===== config.mk =====
export PLATFORM = ihp-sg13g2
export DESIGN_NAME = pipeline_stall_controller_flat
export DESIGN_NICKNAME = d
export VERILOG_FILES = /design/src/rtl/pipeline_stall_controller_pkg.sv /design/src/rtl/pipeline_stall_controller_if.sv /design/src/rtl/pipeline_stall_controller_timeout.sv /design/src/rtl/pipeline_stall_controller.sv /design/src/flat_wrapper.sv
export SDC_FILE = /design/constraint.sdc
export NUM_CORES = 1
export LEC_CHECK = 0
export BUFFER_PORTS_ARGS = -buffer_cell sg13g2_buf_2
export CORE_AREA = 18 18 81 84
export CTS_CLUSTER_DIAMETER = 150
export CTS_CLUSTER_SIZE = 4
export DETAILED_ROUTE_END_ITERATION = 6
export DIE_AREA = 0 0 99 102
export PLACE_DENSITY = 0.48
export SYNTH_ARGS = -nofsm -noshare
export SYNTH_HDL_FRONTEND = slang
export SYNTH_SLANG_ARGS = --single-unit

===== constraint.sdc =====
create_clock -name clk -period 2.1 [get_ports clk]
set_input_delay 0.42 -clock clk [delete_from_list [all_inputs] [get_ports clk]]
set_output_delay 0.42 -clock clk [all_outputs]
set_load 0.005 [all_outputs]

===== src/rtl/pipeline_stall_controller_pkg.sv =====
// Shared types and defaults for the pipeline stall/flush sequencer.
//   psc_state_e           : sequencer states (RUN, MEM_WAIT, SWP_SECOND)
//   PSC_MEM_TIMEOUT_DEF   : default SRAM wait limit before mem_error
//   PSC_CNT_W_DEF         : default performance counter width
package pipeline_stall_controller_pkg;

  typedef enum logic [1:0] {
    RUN        = 2'd0,
    MEM_WAIT   = 2'd1,
    SWP_SECOND = 2'd2
  } psc_state_e;

  localparam int PSC_MEM_TIMEOUT_DEF = 64;
  localparam int PSC_CNT_W_DEF       = 32;

endpackage


===== src/rtl/pipeline_stall_controller_if.sv =====
// Control bundle between the pipeline (hazard unit, EXE, MEM stage) and the
// stall sequencer.
//   master : drives hazard/branch/SWP/SRAM status, receives freeze/flush controls
//   slave  : the sequencer itself
interface pipeline_stall_controller_if;
  logic hazard_detected;
  logic branch_taken;
  logic id_is_swp;
  logic mem_req;
  logic sram_ready;
  logic freeze_pc;
  logic freeze_if_id;
  logic flush_if_id;
  logic bubble_id_exe;
  logic freeze_all;
  logic swp_phase;
  logic mem_error;

  modport master (
    output hazard_detected, branch_taken, id_is_swp, mem_req, sram_ready,
    input  freeze_pc, freeze_if_id, flush_if_id, bubble_id_exe, freeze_all,
           swp_phase, mem_error
  );

  modport slave (
    input  hazard_detected, branch_taken, id_is_swp, mem_req, sram_ready,
    output freeze_pc, freeze_if_id, flush_if_id, bubble_id_exe, freeze_all,
           swp_phase, mem_error
  );
endinterface


===== src/rtl/pipeline_stall_controller_timeout.sv =====
// psc_timeout_counter: counts consecutive enabled cycles and pulses expired
// in the cycle that brings the count to LIMIT. Saturates at LIMIT so the
// pulse fires once per wait episode.
//   clk, rst  : clock, async active-low reset
//   clear     : zero the count (takes priority over enable)
//   enable    : count this cycle
//   expired   : this cycle is the LIMIT-th consecutive enabled cycle
module psc_timeout_counter #(
  parameter int LIMIT = 64
) (
  input  logic clk,
  input  logic rst,
  input  logic clear,
  input  logic enable,
  output logic expired
);
  localparam int W = $clog2(LIMIT + 1);

  logic [W-1:0] cnt_q, cnt_d;

  always_comb begin
    cnt_d = cnt_q;
    if (clear) begin
      cnt_d = '0;
    end else if (enable && cnt_q != W'(LIMIT)) begin
      cnt_d = cnt_q + W'(1);
    end
  end

  always_ff @(posedge clk or negedge rst) begin
    if (!rst) cnt_q <= '0;
    else      cnt_q <= cnt_d;
  end

  assign expired = enable & ~clear & (cnt_q == W'(LIMIT - 1));
endmodule


===== src/rtl/pipeline_stall_controller.sv =====
// Central stall/flush sequencer for the 5-stage pipeline. Merges hazard,
// branch, SRAM wait and two-phase SWP into per-stage freeze/flush controls.
// Controls are combinational from state + inputs (same-cycle effect) and are
// forced low while rst is asserted.
//   clk, rst : pipeline clock, async active-low reset
//   psc      : control bundle (slave side)
//   hazard_cnt, mem_stall_cnt, flush_cnt : perf counters, present only when
//              PSC_PERF_CNT_EN is defined
module pipeline_stall_controller
  import pipeline_stall_controller_pkg::*;
#(
  parameter int MEM_TIMEOUT = PSC_MEM_TIMEOUT_DEF,
  parameter int CNT_W       = PSC_CNT_W_DEF
) (
  input  logic clk,
  input  logic rst,
  pipeline_stall_controller_if.slave psc
`ifdef PSC_PERF_CNT_EN
  ,
  output logic [CNT_W-1:0] hazard_cnt,
  output logic [CNT_W-1:0] mem_stall_cnt,
  output logic [CNT_W-1:0] flush_cnt
`endif
);
  if (MEM_TIMEOUT < 2 || CNT_W < 1) begin : g_bad_cfg
    $error("pipeline_stall_controller: MEM_TIMEOUT must be >= 2 and CNT_W >= 1");
  end

  psc_state_e state_q, state_d, ret_q, ret_d, eff_state;
  logic       mem_error_q, mem_error_d;
  logic       wait_mem, expired;
  logic       hazard_stall, branch_flush;
  logic       fpc, fifid, flush, bubble, fall, phase;

  assign wait_mem = psc.mem_req & ~psc.sram_ready;

  always_comb begin
    fpc          = 1'b0;
    fifid        = 1'b0;
    flush        = 1'b0;
    bubble       = 1'b0;
    fall         = 1'b0;
    phase        = 1'b0;
    hazard_stall = 1'b0;
    branch_flush = 1'b0;
    state_d      = state_q;
    ret_d        = ret_q;
    // In the sram_ready cycle the pipeline acts as if already back in the
    // saved state, so a held branch or pending SWP phase 1 executes there.
    eff_state    = (state_q == MEM_WAIT) ? ret_q : state_q;

    if (wait_mem) begin
      fall    = 1'b1;
      state_d = MEM_WAIT;
      if (state_q != MEM_WAIT) ret_d = state_q;
    end else if (psc.branch_taken) begin
      flush        = 1'b1;
      bubble       = 1'b1;
      branch_flush = 1'b1;
      state_d      = RUN;
    end else if (psc.hazard_detected && !psc.id_is_swp) begin
      fpc          = 1'b1;
      fifid        = 1'b1;
      bubble       = 1'b1;
      hazard_stall = 1'b1;
      state_d      = eff_state;
    end else if (psc.id_is_swp && eff_state == RUN) begin
      fpc     = 1'b1;
      fifid   = 1'b1;
      state_d = SWP_SECOND;
    end else if (eff_state == SWP_SECOND) begin
      phase   = 1'b1;
      state_d = RUN;
    end else begin
      state_d = RUN;
    end
  end

  psc_timeout_counter #(.LIMIT(MEM_TIMEOUT)) u_timeout (
    .clk     (clk),
    .rst     (rst),
    .clear   (~wait_mem),
    .enable  (wait_mem),
    .expired (expired)
  );

  assign mem_error_d = mem_error_q | expired;

  always_ff @(posedge clk or negedge rst) begin
    if (!rst) begin
      state_q     <= RUN;
      ret_q       <= RUN;
      mem_error_q <= 1'b0;
    end else begin
      state_q     <= state_d;
      ret_q       <= ret_d;
      mem_error_q <= mem_error_d;
    end
  end

  assign psc.freeze_pc     = fpc & rst;
  assign psc.freeze_if_id  = fifid & rst;
  assign psc.flush_if_id   = flush & rst;
  assign psc.bubble_id_exe = bubble & rst;
  assign psc.freeze_all    = fall & rst;
  assign psc.swp_phase     = phase & rst;
  assign psc.mem_error     = mem_error_q;

`ifdef PSC_PERF_CNT_EN
  logic [CNT_W-1:0] hazard_cnt_q, hazard_cnt_d;
  logic [CNT_W-1:0] mem_stall_cnt_q, mem_stall_cnt_d;
  logic [CNT_W-1:0] flush_cnt_q, flush_cnt_d;

  always_comb begin
    hazard_cnt_d    = hazard_cnt_q + CNT_W'(hazard_stall);
    mem_stall_cnt_d = mem_stall_cnt_q + CNT_W'(fall);
    flush_cnt_d     = flush_cnt_q + CNT_W'(branch_flush);
  end

  always_ff @(posedge clk or negedge rst) begin
    if (!rst) begin
      hazard_cnt_q    <= '0;
      mem_stall_cnt_q <= '0;
      flush_cnt_q     <= '0;
    end else begin
      hazard_cnt_q    <= hazard_cnt_d;
      mem_stall_cnt_q <= mem_stall_cnt_d;
      flush_cnt_q     <= flush_cnt_d;
    end
  end

  assign hazard_cnt    = hazard_cnt_q;
  assign mem_stall_cnt = mem_stall_cnt_q;
  assign flush_cnt     = flush_cnt_q;
`endif
endmodule


===== src/flat_wrapper.sv =====
// flat-port wrapper written by rule: the top's interface ports become plain ports
module pipeline_stall_controller_flat import pipeline_stall_controller_pkg::*;
#(
  parameter int MEM_TIMEOUT = PSC_MEM_TIMEOUT_DEF,
  parameter int CNT_W       = PSC_CNT_W_DEF
)
  (clk, rst, psc_hazard_detected, psc_branch_taken, psc_id_is_swp, psc_mem_req, psc_sram_ready, psc_freeze_pc, psc_freeze_if_id, psc_flush_if_id, psc_bubble_id_exe, psc_freeze_all, psc_swp_phase, psc_mem_error);
  pipeline_stall_controller_if psc_i ();
  input  logic clk;
  input  logic rst;
  input wire logic [$bits(psc_i.hazard_detected)-1:0] psc_hazard_detected;
  input wire logic [$bits(psc_i.branch_taken)-1:0] psc_branch_taken;
  input wire logic [$bits(psc_i.id_is_swp)-1:0] psc_id_is_swp;
  input wire logic [$bits(psc_i.mem_req)-1:0] psc_mem_req;
  input wire logic [$bits(psc_i.sram_ready)-1:0] psc_sram_ready;
  output wire logic [$bits(psc_i.freeze_pc)-1:0] psc_freeze_pc;
  output wire logic [$bits(psc_i.freeze_if_id)-1:0] psc_freeze_if_id;
  output wire logic [$bits(psc_i.flush_if_id)-1:0] psc_flush_if_id;
  output wire logic [$bits(psc_i.bubble_id_exe)-1:0] psc_bubble_id_exe;
  output wire logic [$bits(psc_i.freeze_all)-1:0] psc_freeze_all;
  output wire logic [$bits(psc_i.swp_phase)-1:0] psc_swp_phase;
  output wire logic [$bits(psc_i.mem_error)-1:0] psc_mem_error;
  assign psc_i.hazard_detected = psc_hazard_detected;
  assign psc_i.branch_taken = psc_branch_taken;
  assign psc_i.id_is_swp = psc_id_is_swp;
  assign psc_i.mem_req = psc_mem_req;
  assign psc_i.sram_ready = psc_sram_ready;
  assign psc_freeze_pc = psc_i.freeze_pc;
  assign psc_freeze_if_id = psc_i.freeze_if_id;
  assign psc_flush_if_id = psc_i.flush_if_id;
  assign psc_bubble_id_exe = psc_i.bubble_id_exe;
  assign psc_freeze_all = psc_i.freeze_all;
  assign psc_swp_phase = psc_i.swp_phase;
  assign psc_mem_error = psc_i.mem_error;
  pipeline_stall_controller #(.MEM_TIMEOUT(MEM_TIMEOUT), .CNT_W(CNT_W)) u_core (.clk(clk), .rst(rst), .psc(psc_i));
endmodule

===== ihp-sg13g2_excerpts/config.mk =====
# Some lines of ihp-sg13g2/config.mk
# The design's config.mk overrides what is set with ?=.
export DONT_USE_CELLS += \
sg13g2_lgcp_1 \
sg13g2_sighold \
sg13g2_slgcp_1 \
sg13g2_dfrbp_2
export MIN_ROUTING_LAYER    ?= Metal2
export MAX_ROUTING_LAYER    ?= Metal5

===== ihp-sg13g2_excerpts/tech.lef =====
# Some lines of ihp-sg13g2/lef/sg13g2_tech.lef
LAYER Metal1
  TYPE ROUTING ;
  DIRECTION HORIZONTAL ;
  PITCH 0.42 ;
  WIDTH 0.16 ;
END Metal1
LAYER Metal2
  TYPE ROUTING ;
  DIRECTION VERTICAL ;
  PITCH 0.48 ;
  WIDTH 0.20 ;
END Metal2
LAYER Metal3
  TYPE ROUTING ;
  DIRECTION HORIZONTAL ;
  PITCH 0.42 ;
  WIDTH 0.20 ;
END Metal3
LAYER Metal4
  TYPE ROUTING ;
  DIRECTION VERTICAL ;
  PITCH 0.48 ;
  WIDTH 0.20 ;
END Metal4
LAYER Metal5
  TYPE ROUTING ;
  DIRECTION HORIZONTAL ;
  PITCH 0.42 ;
  WIDTH 0.20 ;
END Metal5
# Some lines of ihp-sg13g2/lef/sg13g2_stdcell.lef
SITE CoreSite
  CLASS CORE ;
  SIZE 0.48 BY 3.78 ;
END CoreSite

===== ihp-sg13g2_excerpts/setRC.tcl =====
# Some lines of ihp-sg13g2/setRC.tcl
# kohm/um and pF/um, for estimates until the routed wires are extracted.
set_layer_rc -layer Metal2 -resistance 2.53519E-03 -capacitance 1.69121E-04
set_layer_rc -layer Metal3 -resistance 1.54329E-03 -capacitance 1.82832E-04
set_layer_rc -layer Metal4 -resistance 6.31424E-04 -capacitance 1.66454E-04
set_layer_rc -layer Metal5 -resistance 6.84051E-04 -capacitance 8.57431E-05
set_wire_rc -signal -resistance 2.07259E-03 -capacitance 1.73072E-04
set_wire_rc -clock -resistance 2.48603E-03 -capacitance 1.44812E-04

===== ihp-sg13g2_excerpts/cells.lib =====
/* An excerpt, not the whole library; the values are those that the flow read. It holds, for a
   selection of cell families, the type with the most total area after synthesis (run 1). Some cells
   of the worst setup path after synthesis (run 1) are included. Some of that path's arcs have their
   delay table, in full. Of an arc's conditions, only those that set its delay on the path are kept.
   Other cells, attributes and tables are omitted. */
/* ihp-sg13g2/lib/sg13g2_stdcell_typ_1p20V_25C.lib */
library (sg13g2_stdcell_typ_1p20V_25C) {
  delay_model : table_lookup;
  capacitive_load_unit (1,pf);
  leakage_power_unit : "1pW";
  time_unit : "1ns";
  voltage_unit : "1V";
  nom_temperature : 25;
  nom_voltage : 1.2;
  operating_conditions (sg13g2_stdcell_typ_1p20V_25C) {
    process : 1;
    temperature : 25;
    voltage : 1.2;
  }
  lu_table_template (TIMING_DELAY_7x7ds1) {
    variable_1 : input_net_transition;
    variable_2 : total_output_net_capacitance;
  }
  cell (sg13g2_a21oi_1) {
    area : 9.072;
    cell_leakage_power : 114.477;
    pin (Y) {
      direction : "output";
      function : "!((A1*A2)+B1)";
      timing () {
        related_pin : "B1";
        timing_sense : negative_unate;
        timing_type : combinational;
        when : "(A1 * !A2)";
        cell_rise (TIMING_DELAY_7x7ds1) {
          index_1 ("0.0186, 0.0966, 0.174, 0.3294, 0.6408, 1.263, 2.5074");
          index_2 ("0.001, 0.0234, 0.039, 0.0648, 0.108, 0.18, 0.3");
          values ( \
            "0.0442518, 0.177882, 0.26846, 0.41776, 0.667508, 1.08338, 1.7764", \
            "0.0714742, 0.213119, 0.303945, 0.453705, 0.703854, 1.11994, 1.81422", \
            "0.0880628, 0.246723, 0.338496, 0.488213, 0.738568, 1.15557, 1.84807", \
            "0.110441, 0.306734, 0.407092, 0.56081, 0.811394, 1.22783, 1.92065", \
            "0.141166, 0.397947, 0.520893, 0.695059, 0.958079, 1.3774, 2.0701", \
            "0.181362, 0.523613, 0.681658, 0.900786, 1.2082, 1.66193, 2.36418", \
            "0.233712, 0.687653, 0.901985, 1.1898, 1.58521, 2.13159, 2.91669" \
          );
        }
      }
    }
    pin (A1) {
      direction : "input";
      capacitance : 0.00301392;
      rise_capacitance : 0.00298592;
      fall_capacitance : 0.00304192;
    }
    pin (A2) {
      direction : "input";
      capacitance : 0.00304949;
      rise_capacitance : 0.00309582;
      fall_capacitance : 0.00300316;
    }
    pin (B1) {
      direction : "input";
      capacitance : 0.00287829;
      rise_capacitance : 0.0029488;
      fall_capacitance : 0.00280779;
    }
  }
  cell (sg13g2_buf_1) {
    area : 7.2576;
    pin (X) {
      direction : "output";
      function : "A";
      timing () {
        related_pin : "A";
        timing_sense : positive_unate;
        timing_type : combinational;
        cell_rise (TIMING_DELAY_7x7ds1) {
          index_1 ("0.0186, 0.0966, 0.174, 0.3294, 0.6408, 1.263, 2.5074");
          index_2 ("0.001, 0.0234, 0.039, 0.0648, 0.108, 0.18, 0.3");
          values ( \
            "0.0497009, 0.115315, 0.158891, 0.230819, 0.350969, 0.551218, 0.884669", \
            "0.0829743, 0.149228, 0.192875, 0.26469, 0.385024, 0.585176, 0.91895", \
            "0.103788, 0.170779, 0.214343, 0.286279, 0.406452, 0.606907, 0.940268", \
            "0.132908, 0.202704, 0.246186, 0.317797, 0.437829, 0.63809, 0.971759", \
            "0.172056, 0.249008, 0.292117, 0.363637, 0.483223, 0.683356, 1.01661", \
            "0.224761, 0.315172, 0.358203, 0.429152, 0.5489, 0.747993, 1.08054", \
            "0.295565, 0.406667, 0.45348, 0.525325, 0.64542, 0.845755, 1.1786" \
          );
        }
      }
    }
    pin (A) {
      direction : "input";
      capacitance : 0.00226339;
      rise_capacitance : 0.00229273;
      fall_capacitance : 0.00223405;
    }
  }
  cell (sg13g2_dfrbpq_1) {
    area : 48.9888;
    cell_leakage_power : 510.516;
    pin (Q) {
      direction : "output";
      function : "IQ";
    }
    pin (CLK) {
      direction : "input";
      capacitance : 0.00276968;
      rise_capacitance : 0.00296935;
      fall_capacitance : 0.00253673;
    }
    pin (D) {
      direction : "input";
      capacitance : 0.00141962;
      rise_capacitance : 0.00140953;
      fall_capacitance : 0.00142972;
    }
    pin (RESET_B) {
      direction : "input";
      capacitance : 0.00508666;
      rise_capacitance : 0.00509659;
      fall_capacitance : 0.00507838;
    }
    ff (IQ,IQN) {
      clear : "RESET_B'";
      clocked_on : "CLK";
      next_state : "D";
    }
  }
  cell (sg13g2_nand3_1) {
    area : 9.072;
    pin (Y) {
      direction : "output";
      function : "!(A*B*C)";
      timing () {
        related_pin : "C";
        timing_sense : negative_unate;
        timing_type : combinational;
        cell_fall (TIMING_DELAY_7x7ds1) {
          index_1 ("0.0186, 0.0966, 0.174, 0.3294, 0.6408, 1.263, 2.5074");
          index_2 ("0.001, 0.0234, 0.039, 0.0648, 0.108, 0.18, 0.3");
          values ( \
            "0.0571511, 0.192513, 0.285443, 0.439264, 0.696317, 1.12471, 1.839", \
            "0.0828929, 0.223763, 0.317191, 0.471129, 0.728545, 1.15743, 1.87152", \
            "0.099889, 0.250183, 0.344842, 0.499122, 0.756678, 1.18554, 1.8998", \
            "0.123249, 0.295429, 0.395541, 0.55316, 0.811579, 1.24064, 1.95658", \
            "0.153729, 0.37037, 0.482429, 0.65214, 0.919915, 1.35218, 2.06685", \
            "0.191117, 0.4857, 0.621321, 0.817591, 1.11162, 1.56554, 2.29138", \
            "0.248953, 0.650458, 0.832689, 1.07665, 1.42319, 1.93123, 2.70611" \
          );
        }
      }
    }
    pin (A) {
      direction : "input";
      capacitance : 0.00287977;
      rise_capacitance : 0.00291574;
      fall_capacitance : 0.0028438;
    }
    pin (B) {
      direction : "input";
      capacitance : 0.00300949;
      rise_capacitance : 0.00311491;
      fall_capacitance : 0.00290407;
    }
    pin (C) {
      direction : "input";
      capacitance : 0.00297917;
      rise_capacitance : 0.00310025;
      fall_capacitance : 0.00285809;
    }
  }
  cell (sg13g2_o21ai_1) {
    area : 9.072;
    cell_leakage_power : 126.64;
    pin (Y) {
      direction : "output";
      function : "!((A1+A2)*B1)";
    }
    pin (A1) {
      direction : "input";
      capacitance : 0.00337155;
      rise_capacitance : 0.00346418;
      fall_capacitance : 0.00327892;
    }
    pin (A2) {
      direction : "input";
      capacitance : 0.0033406;
      rise_capacitance : 0.00352754;
      fall_capacitance : 0.00315366;
    }
    pin (B1) {
      direction : "input";
      capacitance : 0.00320963;
      rise_capacitance : 0.00329962;
      fall_capacitance : 0.00311964;
    }
  }
}

Use of the excerpt's cells after synthesis (run 1)

Cells by type:

| cell                          | number | area of all instances (um^2) |
|---|---|---|
| dfrbpq_1                      | 12     | 587.9 |
| a21oi_1                       | 6      | 54.4 |
| o21ai_1                       | 6      | 54.4 |
| nand3_1                       | 4      | 36.3 |
| buf_1                         | 1      | 7.3 |
| types not in the excerpt (19) | 39     | 371.9 |
| total                         | 68     | 1112.2 |

Cell delays on the worst setup path before layout (run 1)

No wires, ideal clock.

Path type: input to output
Input arrival: 0.4200 ns

Arcs:

| cell     | arc      | transitions  | slew at the input (ns) | fanout | output load (pF) | cell delay (ns) |
|---|---|---|---|---|---|---|
| nand2b_1 | A_N to Y | rise to rise | 0.0000                 | 4      | 0.0150           | 0.0850 |
| nand3_1  | C to Y   | rise to fall | 0.0723                 | 2      | 0.0058           | 0.1049 |
| a21oi_1  | B1 to Y  | fall to rise | 0.0791                 | 2      | 0.0073           | 0.1046 |
| buf_1    | A to X   | rise to rise | 0.0949                 | 1      | 0.0050           | 0.0941 |

Arrival: 0.8086 ns
Data required time: 1.6800 ns
Setup slack: 0.8714 ns

==> results of run 1 <==
[cell usage after synthesis]
master and count:
inv_1 5, nand2b_1 2, xor2_1 2, nor2_1 6, nor4_2 1, o21ai_1 6
nand2_1 4, a22oi_1 1, a21o_1 1, buf_1 1, nand3_1 4, or2_2 1
and2_1 3, nand3b_1 1, nor4_1 1, and4_1 1, nand4_1 1, nor2b_1 2
a21oi_1 6, xnor2_1 2, or2_1 2, nor3_1 2, dfrbpq_1 12, buf_2 1
[where the power goes]
group	internal, W	total, W	switching (W)
Combinational	0.0000141	0.0000309	0.0000168
Sequential	0.000318	0.000325	0.00000619
Clock	0.0000285	0.0000695	0.0000408
Total	0.000361	0.000425	0.0000639
[cell usage in the layout, fill, tap and decap left out]
cell and count:
buf_2 16, dfrbpq_1 12, nor2_1 6, o21ai_1 6
a21oi_1 6, inv_1 5, nand3_1 4, nand2_1 4
buf_1 4, and2_1 3, nor2b_1 2, nand2b_1 2
or2_1 2, nor3_1 2, xnor2_1 2, xor2_1 2
nand4_1 1, nor4_2 1, a22oi_1 1, or2_2 1
nor4_1 1, and4_1 1, nand3b_1 1, a21o_1 1
[sequential cells by signal, indices dropped and copies added, names as in the netlist]
signal,cells
u_core.u_timeout.cnt_q,7
u_core.ret_q,2
u_core.psc.mem_error,1
u_core.state_q,2
[worst paths after layout]
kind                                                            start                                    end  slack (ns)  cells after the start
worst min-delay path                      u_core.ret_q[1]$_DFFE_PN0P_            u_core.ret_q[1]$_DFFE_PN0P_        0.31                      2
min in group asynchronous                                         rst            u_core.state_q[0]$_DFF_PN0_        0.63                      2
worst min register to register            u_core.ret_q[1]$_DFFE_PN0P_            u_core.ret_q[1]$_DFFE_PN0P_        0.31                      2
max in group asynchronous                                         rst            u_core.ret_q[1]$_DFFE_PN0P_        1.42                      2
worst max-delay path                                   psc_sram_ready                          psc_swp_phase        0.75                      5
worst max register to register  u_core.u_timeout.cnt_q[1]$_DFFE_PN0P_  u_core.u_timeout.cnt_q[6]$_DFFE_PN0P_        1.25                      3
[through the flow]
stage	total power [W]	instances
2_1_floorplan	0.000345	68
3_3_place_gp	0.000362	83
3_5_place_dp	0.000362	83
4_1_cts	0.000430	86
5_1_grt	0.000442	86
6_report	0.000425	86
[cell type report]
cell class	instances	area, um^2	area share [%]
sequential	12	588	46.3
multi-input combinational	49	481	37.9
timing repair buffer	17	147	11.6
clock buffer	3	27.2	2.14
inverter	5	27.2	2.14
[kinds of logic after synthesis]
| kind of cell | synth area share, % |
|---|---|
| compound gates | 11.9 |
| buf+inv | 3.92 |
| xor+xnor | 5.22 |
| simple gates | 26.1 |
| flops | 52.9 |
[layer usage]
layer	up-vias	track usage (%)	wire (um)	share of wire, %
Metal4	0	0	21	1.2
Metal2	206	6.68	961	53
Metal5	-	0	0	0
Metal1	276	-	-	-
Metal3	10	4.68	828	46
[worst max-delay path, cell delays in order]
cell and delay, ns:
buf_2 0.06, nand2b_1 0.11, nand3_1 0.13, nor3_1 0.12, buf_2 0.10
==> summary.md, run 1 <==
| Metric | Value |
|---|---|
| GRT Residual Overflow | 0 |
| DR iter-0 viols | 25 |
| PortBufs | 13 |
| Share of cells above drive strength 1 | 20.9% |
| Root Driver | buf_2 |
| Core box area | 4010 um^2 |
| Place WS | roughly 0.73 ns |
| Die area | approximately 10000 um^2 |
| Routed Antenna Nets | 0 |
| DRC viols | 0 |
| CP Capture Type | output pin |
| CTS clk-pin slew, worst paths | approximately 0.06 ns |
| Post-CTS setup buffers | 0 |
| Maximum root-to-sink buffer count | 2 |
| Final setup vio count | 0 |
| Syn_area_per_cell | ~16 um^2 |
| Yosys warnings | 1 |
| Final slew viol count | 0 |
| Nets@finish | 95 |
| GP Congestion | 0.529 |
| IO Count | 14 |
| Fillers | 277 |
| Hold WS | roughly 0.31 ns |
| 1st-pass router iterations | 4 |
| Design Area, Final | ~1300 um^2 |
| Setup CP Type | primary input to output pin |
| Worst Tran Pin Value | approximately 0.20 ns |
| Row count | 17 |
| Max Fclk | 739 MHz |
| Final WS setup | 0.747 ns |
| Count of hold buffers inserted by post-cts repair | 0 |
| # Taps | 0 |
| Leak pwr | 173 nW |
| Max-fanout violation count | 0 |
| Setup TNS | 0 ns |
| PostCTS Resize Cnt | 0 |
| Drt via density | 5.72 |
| H-tree levels | 1 |
| RSZ-0062 raised after global routing | false |
| Worst-skew pair later-pin latency | 0.16 ns |
| Vias in the first global route | 525 |
| Sequential fraction of the synthesis area | a little over half |
| Largest net degree at the start of global routing | 8 |
| Vias | 492 |
| Post-layout util | 31.7% |
| CTS tree | done |
| Final worst-path cycle share | 64.4% |
| First-pass GRT wire length | 3.08 mm |
| WL/cell | 21.0 um |
| Die Y | 102 um |
| DP Area | 1240 um^2 |
| Worst IR Drop VDD | 0.00265 V |
| Slew headroom | 92.0% |
| Initial Utilization | 27.7% |
| Final antenna diode count | 0 |
| Skew final | 0.00383 ns |
| Final Hold Viols | 0 |
| Post-Syn Nets | 75 |
| P per Cell Area | 335 nW/um^2 |
| Mapped Cells | 68 |
| Post-synth top area cell | dfrbpq_1 |
| Final wirelength | 1.81 mm |
| CP Data Arrival Time | 0.93 ns |
| Initial antenna violation count | 0 |
| Mapped cell area | 1110 um^2 |
| #FFs+latches synth | 12 |
| Hold Path Class | flop to flop |
| Area Overhead vs Synth | 14.2% |
| Run status | finished clean |
| CP startpoint kind | primary input |
| Worst Path Required | 1.68 ns |
| DP HPWL | 1.50 mm |
| Post-synth top area share | between 50 and 60% |
| Die W | between 90 and 100 um |
| Crit path time final | 1.35 ns |
| Top cells by area, synth | dfrbpq_1, a21oi_1, o21ai_1, nor2_1, nand3_1 |
| Post-synth cell types | 24 |
| CTS Sinks | 12 |
| Num CTS Buffers | 3 |
| Gr usage total | 2.80% |
| Max cap viols | 0 |
| Critical path fanouts, max | 4 |
No activity file was read; power rests on OpenSTA's default activity.
==> inputs of run 2 (changes only) <==
clock period = 1.4 ns   (was 2.1 ns; I/O delays follow)
==> run 2 against run 1 <==
Against the previous run: cell area is the same; register-to-register slack lost 0.70 ns; first-iteration DRC count shrank 12%; die area is the same; power grew 51%; worst setup slack lost 0.46 ns; non-clock buffer count is the same; critical endpoint is now psc_freeze_if_id.
==> summary.md, run 2 (synthesis gave the netlist of run 1 again) <==
| Metric | Value |
|---|---|
| Metal4 usage | 0% |
| P_sw | ~0.0001 W |
| CTS clk-pin slew, worst paths | 0.07 ns |
| DR iter-0 viols | 22 |
| Clock network power share | approximately 17% |
| Setup TNS | 0 ns |
| Busiest grt layer | Metal2 |
| Hold Path Class | flop to flop |
| Largest register by flop count | u_core.u_timeout.cnt_q |
| Initial Utilization | 27.7% |
| Leak pwr | 174 nW |
| Int Power | 0.000541 W |
| Final worst-path cycle share | 79.3% |
| Slew headroom | roughly 92% |
| Final setup vio count | 0 |
| Stages on the worst setup path | 4 |
| WL/cell | 22.1 um |
| Metal3 track utilization from global routing | slightly below 5% |
| Core box area | 4010 um^2 |
| Share of cells above drive strength 1 | 20.9% |
| CP Data Arrival Time | 0.83 ns |
| Nets@finish | 95 |
| Cells on worst reg2reg path | 3 |
| Vias | 505 |
| Vias in the first global route | about 530 |
| Largest net degree at the start of global routing | 8 |
| Final wirelength | between 1.5 and 2 mm |
| Gr usage total | 3.00% |
| Place WS | 0.324 ns |
| CTS Sinks | 12 |
| Worst Tran Pin Value | 0.201 ns |
| Post-layout util | 31.7% |
| PostCTS Resize Cnt | 0 |
| Die Y | around 100 um |
| Skew final | 0.00227 ns |
| CP delay by family, top | compound AO/OA/AOI/OAI gates |
| Max Fclk | about 900 MHz |
| GP Congestion | ~0.53 |
| Worst-skew pair later-pin latency | 0.17 ns |
| Crit path buf inv count | 1 |
| Worst Path Required | approximately 1.1 ns |
| Net Sw Frac | 15.9% |
| DRC viols | 0 |
| First-pass GRT wire length | ~3.2 mm |
| Row count | 17 |
| Final antenna diode count | 0 |
| CP startpoint kind | flop |
| IO Count | 14 |
| Max-fanout violation count | 0 |
| GRT Residual Overflow | 0 |
| Count of hold buffers inserted by post-cts repair | 0 |
| Drt via density | approximately 5.9 |
| Max cap viols | 0 |
| CTS tree | done |
| Top Registers | u_core.u_timeout.cnt_q x7, u_core.ret_q x2, u_core.state_q x2 |
| Final Hold Viols | 0 |
| Critical path fanouts, max | 3 |
| Metal2 Use GR | 7.33% |
| Num CTS Buffers | 3 |
| Initial antenna violation count | 0 |
| Maximum root-to-sink buffer count | 2 |
| Commonest non-fill, non-tap cell in the layout | buf_2 |
| # Taps | 0 |
| Worst IR Drop VDD | 0.00223 V |
| Max FFs per register | 7 |
| Root Driver | buf_2 |
| Area Overhead vs Synth | 14.2% |
| CP Cell Sequence | o21ai_1 > nand3_1 > a21oi_1 > buf_2 |
| Part of the power in registers | 75.4% |
| Final WS setup | 0.290 ns |
| PortBufs | 13 |
| Crit path time final | 1.11 ns |
| H-tree levels | 1 |
| WHS Path Cells | 2 |
| P per Cell Area | between 500 and 600 nW/um^2 |
| Slowest-stage cell, CP | dfrbpq_1 |
| Max incr delay on CP | 0.21 ns |
| Combinational fraction of design power | around 7.3% |
| Run status | finished clean |
| Hold WS | around 0.31 ns |
| 1st-pass router iterations | 4 |
| CP Capture Type | output pin |
| Design Area, Final | 1270 um^2 |
| DP HPWL | 1.53 mm |
| Die area | 10100 um^2 |
| Setup CP Type | flop to output pin |
| Routed Antenna Nets | 0 |
| Die W | between 90 and 100 um |
| Final slew viol count | 0 |
| Most frequent cells in the layout | buf_2, dfrbpq_1, nor2_1, o21ai_1, a21oi_1 |
| Post-CTS setup buffers | 0 |
| DP Area | approximately 1200 um^2 |
| RSZ-0062 raised after global routing | false |
## run 2: cell counts in the layout (fill, tap and decap cells not counted)
Identical to the previous run, type by type.
## run 2: metrics by stage
stage / cells / power, W
2_1_floorplan: 68 / 0.000517
3_3_place_gp: 83 / 0.000543
3_5_place_dp: 83 / 0.000542
4_1_cts: 86 / 0.000651
5_1_grt: 86 / 0.000674
6_report: 86 / 0.000644
## run 2: path summary, 6_finish.rpt
kind	startpoint	slack (ns)	to
min in group asynchronous	rst	0.48	u_core.ret_q[0]$_DFFE_PN0P_
max in group asynchronous	rst	0.85	u_core.u_timeout.cnt_q[0]$_DFFE_PN0P_
min	u_core.ret_q[0]$_DFFE_PN0P_	0.31	u_core.ret_q[0]$_DFFE_PN0P_
max reg2reg	u_core.u_timeout.cnt_q[1]$_DFFE_PN0P_	0.55	u_core.u_timeout.cnt_q[6]$_DFFE_PN0P_
max	u_core.ret_q[1]$_DFFE_PN0P_	0.29	psc_freeze_if_id
min reg2reg	u_core.ret_q[0]$_DFFE_PN0P_	0.31	u_core.ret_q[0]$_DFFE_PN0P_
## run 2: area by class of cell
class	instances	area, um^2
flip-flops and latches	12	588
inverters	5	27.2
fillers	275	2740
multi-input cells	49	481
repair buffers	17	147
clock buffers	3	27.2
## run 2: power groups by stage
| stage | combinational (W) | sequential (W) | clock [W] |
|---|---|---|---|
| after floorplan | 0.0000246 | 0.000493 | 0 |
| after global placement | 0.0000481 | 0.000495 | 0 |
| after detailed placement | 0.0000479 | 0.000494 | 0 |
| after CTS | 0.0000477 | 0.000485 | 0.000118 |
| after global routing | 0.0000543 | 0.000485 | 0.000134 |
| final | 0.0000470 | 0.000486 | 0.000111 |
## run 2: worst min-delay path, cell delays in order, from the launching register on
cell and delay (ns):
dfrbpq_1 0.20, a21oi_1 0.05, a21oi_1 0.03
## run 2: metal layers
| layer | routed length [um] | vias up |
|---|---|---|
| Metal5 | 0 | - |
| Metal4 | 38 | 0 |
| Metal3 | 859 | 10 |
| Metal2 | 1010 | 218 |
| Metal1 | - | 277 |
==> inputs of run 3 (changes only) <==
PLACE_DENSITY = 0.5   (was 0.48)
clock period = 1 ns   (was 1.4 ns; I/O delays follow)
==> run 3 against run 2 <==
Against the previous run: worst setup slack got worse by 0.29 ns; hold slack got worse by 0.049 ns; first-iteration DRC count fell by 36%; critical endpoint unchanged; cell area rose by 3.4%; largest cell class unchanged; clock power rose by 41%; routed wire length rose by 7.5%; sequential power rose by 41%; non-clock buffer count rose by 4; critical path type unchanged; count of clock-buffer cells in the layout did not move.
==> summary.md, run 3 (synthesis gave the netlist of run 1 again) <==
| Metric | Value |
|---|---|
| Final worst-path cycle share | 99.7% |
| Run status | finished clean |
| R2r setup slk | 0.15 ns |
| Gr usage total | 3.17% |
| CP Cell Sequence | o21ai_1 > nand3_1 > a21oi_2 > buf_2 |
| WL/cell | ~23 um |
| Worst reg2reg path startpoint | u_core.u_timeout.cnt_q[2]$_DFFE_PN0P_ |
| Cells on worst reg2reg path | 3 |
| Place WS | 0.0847 ns |
| Initial Utilization | 27.7% |
| Top Registers | u_core.u_timeout.cnt_q x7, u_core.ret_q x2, u_core.state_q x2 |
| Area Overhead vs Synth | 18.1% |
| Part of the power in registers | approximately three quarters |
| P_sw | between 0.00015 and 0.0002 W |
| IO Count | 14 |
| Worst-skew pair later-pin latency | 0.17 ns |
| Max-fanout violation count | 0 |
| Die area | about 10000 um^2 |
| Vias | 518 |
| CTS clk-pin slew, worst paths | ~0.07 ns |
| Crit path buf inv count | 1 |
| Final slew viol count | 0 |
| Int Power | 0.000765 W |
| Max FFs per register | 7 |
| Combinational fraction of design power | 8.3% |
| Num CTS Buffers | 3 |
| Leak pwr | 171 nW |
| First-pass GRT wire length | ~3.4 mm |
| Die W | 99 um |
| RSZ-0062 raised after global routing | true |
| PortBufs | 13 |
| GP Congestion | 0.521 |
| Fin cells | 90 |
| Initial antenna violation count | 0 |
| Largest register by flop count | u_core.u_timeout.cnt_q |
| DRC viols | 0 |
| Worst Path Required | around 0.8 ns |
| Die Y | 102 um |
| Routed Antenna Nets | 0 |
| Hold Path Class | primary input to async pin |
| DR iter-0 viols | 14 |
| P per Cell Area | 698 nW/um^2 |
| Slew headroom | around nine tenths |
| Final Hold Viols | 0 |
| Net Sw Frac | 16.5% |
| CTS Sinks | 12 |
| Skew final | 0.00367 ns |
| Core box area | 4010 um^2 |
| Fillers | 273 |
| Nets@finish | 99 |
| Maximum root-to-sink buffer count | 2 |
| Root Driver | buf_2 |
| Largest net degree at the start of global routing | 8 |
| Max Fclk | about 1000 MHz |
| Commonest non-fill, non-tap cell in the layout | buf_2 |
| 1st-pass router iterations | 2 |
| CP Capture Type | output pin |
| Inst Count DP | 85 |
| Setup CP Type | flop to output pin |
| DP HPWL | 1.55 mm |
| Row count | 17 |
| CTS tree | done |
| Slowest-stage cell, CP | dfrbpq_2 |
| H-tree levels | 1 |
| Final antenna diode count | 0 |
| Drt via density | around 5.8 |
| Share of cells above drive strength 1 | 25.6% |
| Reg-to-Reg End | u_core.u_timeout.cnt_q[6]$_DFFE_PN0P_ |
| Final setup vio count | 0 |
| Hold WS | 0.257 ns |
| Final wirelength | approximately 2.0 mm |
| Worst IR Drop VDD | 0.00377 V |
| Critical path fanouts, max | 3 |
| Final WS setup | 0.00323 ns |
| CP Data Arrival Time | 0.80 ns |
| Max incr delay on CP | between 0.2 and 0.25 ns |
| GRT Residual Overflow | 0 |
| Max cap viols | 0 |
| Most frequent cells in the layout | buf_2, dfrbpq_1, buf_1 |
| CP startpoint kind | flop |
| Vias in the first global route | roughly 540 |
| Clock network power share | between 10% and 20% |
| Crit path time final | 0.997 ns |
| Worst Tran Pin Value | 0.204 ns |
| CP delay by family, top | flip-flops |
| # Taps | 0 |
-- run 3: changes by cell type in the layout (fill, tap and decap cells not counted) --
cell / before / now
dfrbpq_2: 0 / 3
nor2_2: 0 / 1
a21oi_2: 0 / 1
buf_1: 4 / 8
a21oi_1: 6 / 5
nor2_1: 6 / 5
dfrbpq_1: 12 / 9
-- run 3: metal layers --
layer | vias up | wire length (um) | global-route usage (%)
Metal1 | 286 | - | -
Metal2 | 228 | 1130 | 8.46
Metal3 | 4 | 897 | 4.61
Metal4 | 0 | 20 | 0
Metal5 | - | 0 | 0
-- run 3: worst max path at each step --
| stage | slack [ns] | cells after the start | endpoint | startpoint |
|---|---|---|---|---|
| after floorplan | 0.21 | 4 | psc_freeze_pc | psc_sram_ready |
| after global placement | 0.1 | 5 | u_core.u_timeout.cnt_q[6]$_DFFE_PN0P_ | psc_sram_ready |
| after detailed placement | 0.08 | 5 | psc_swp_phase | psc_sram_ready |
| after CTS | 0.004 | 4 | psc_swp_phase | u_core.state_q[0]$_DFF_PN0_ |
| after global routing | -0.07 | 4 | psc_freeze_if_id | u_core.ret_q[0]$_DFFE_PN0P_ |
| final | 0.003 | 4 | psc_freeze_if_id | u_core.ret_q[0]$_DFFE_PN0P_ |
-- run 3: final cells by class --
cell class | instances | area (um^2) | area share [%]
flip-flops and latches | 12 | 593 | 45.2
multi-input cells | 49 | 490 | 37.3
repair buffers | 21 | 176 | 13.4
clock buffers | 3 | 27.2 | 2.07
inverters | 5 | 27.2 | 2.07
-- run 3: power groups by stage --
stage / combinational, W / clock [W] / sequential, W
2_1_floorplan: 0.0000345 / 0 / 0.000690
3_3_place_gp: 0.0000688 / 0 / 0.000692
3_5_place_dp: 0.0000692 / 0 / 0.000693
4_1_cts: 0.0000714 / 0.000164 / 0.000679
5_1_grt: 0.0000868 / 0.000186 / 0.000683
6_report: 0.0000761 / 0.000157 / 0.000684
-- run 3: repair_timing --
| item | in CTS | in global routing |
|---|---|---|
| hold buffers | 0 | 0 |
| endpoints found under the setup margin | 2 | 3 |
| setup buffers | 1 | 1 |
| gates resized for setup | 0 | 5 |
| endpoints found under the hold margin | 0 | 0 |
| pin swaps | 2 | 1 |
-- run 3: per-stage QoR --
stage               cell area [um^2]  TNS (ns)  utilization [%]  power (W)
finish                          1310         0             32.8   0.000917
floorplan                       1110         0                -   0.000724
detailed placement              1260         0             31.4   0.000762
global route                    1310    -0.193             32.8   0.000956
global placement                1260         0             31.4   0.000761
CTS                             1290         0             32.2   0.000914
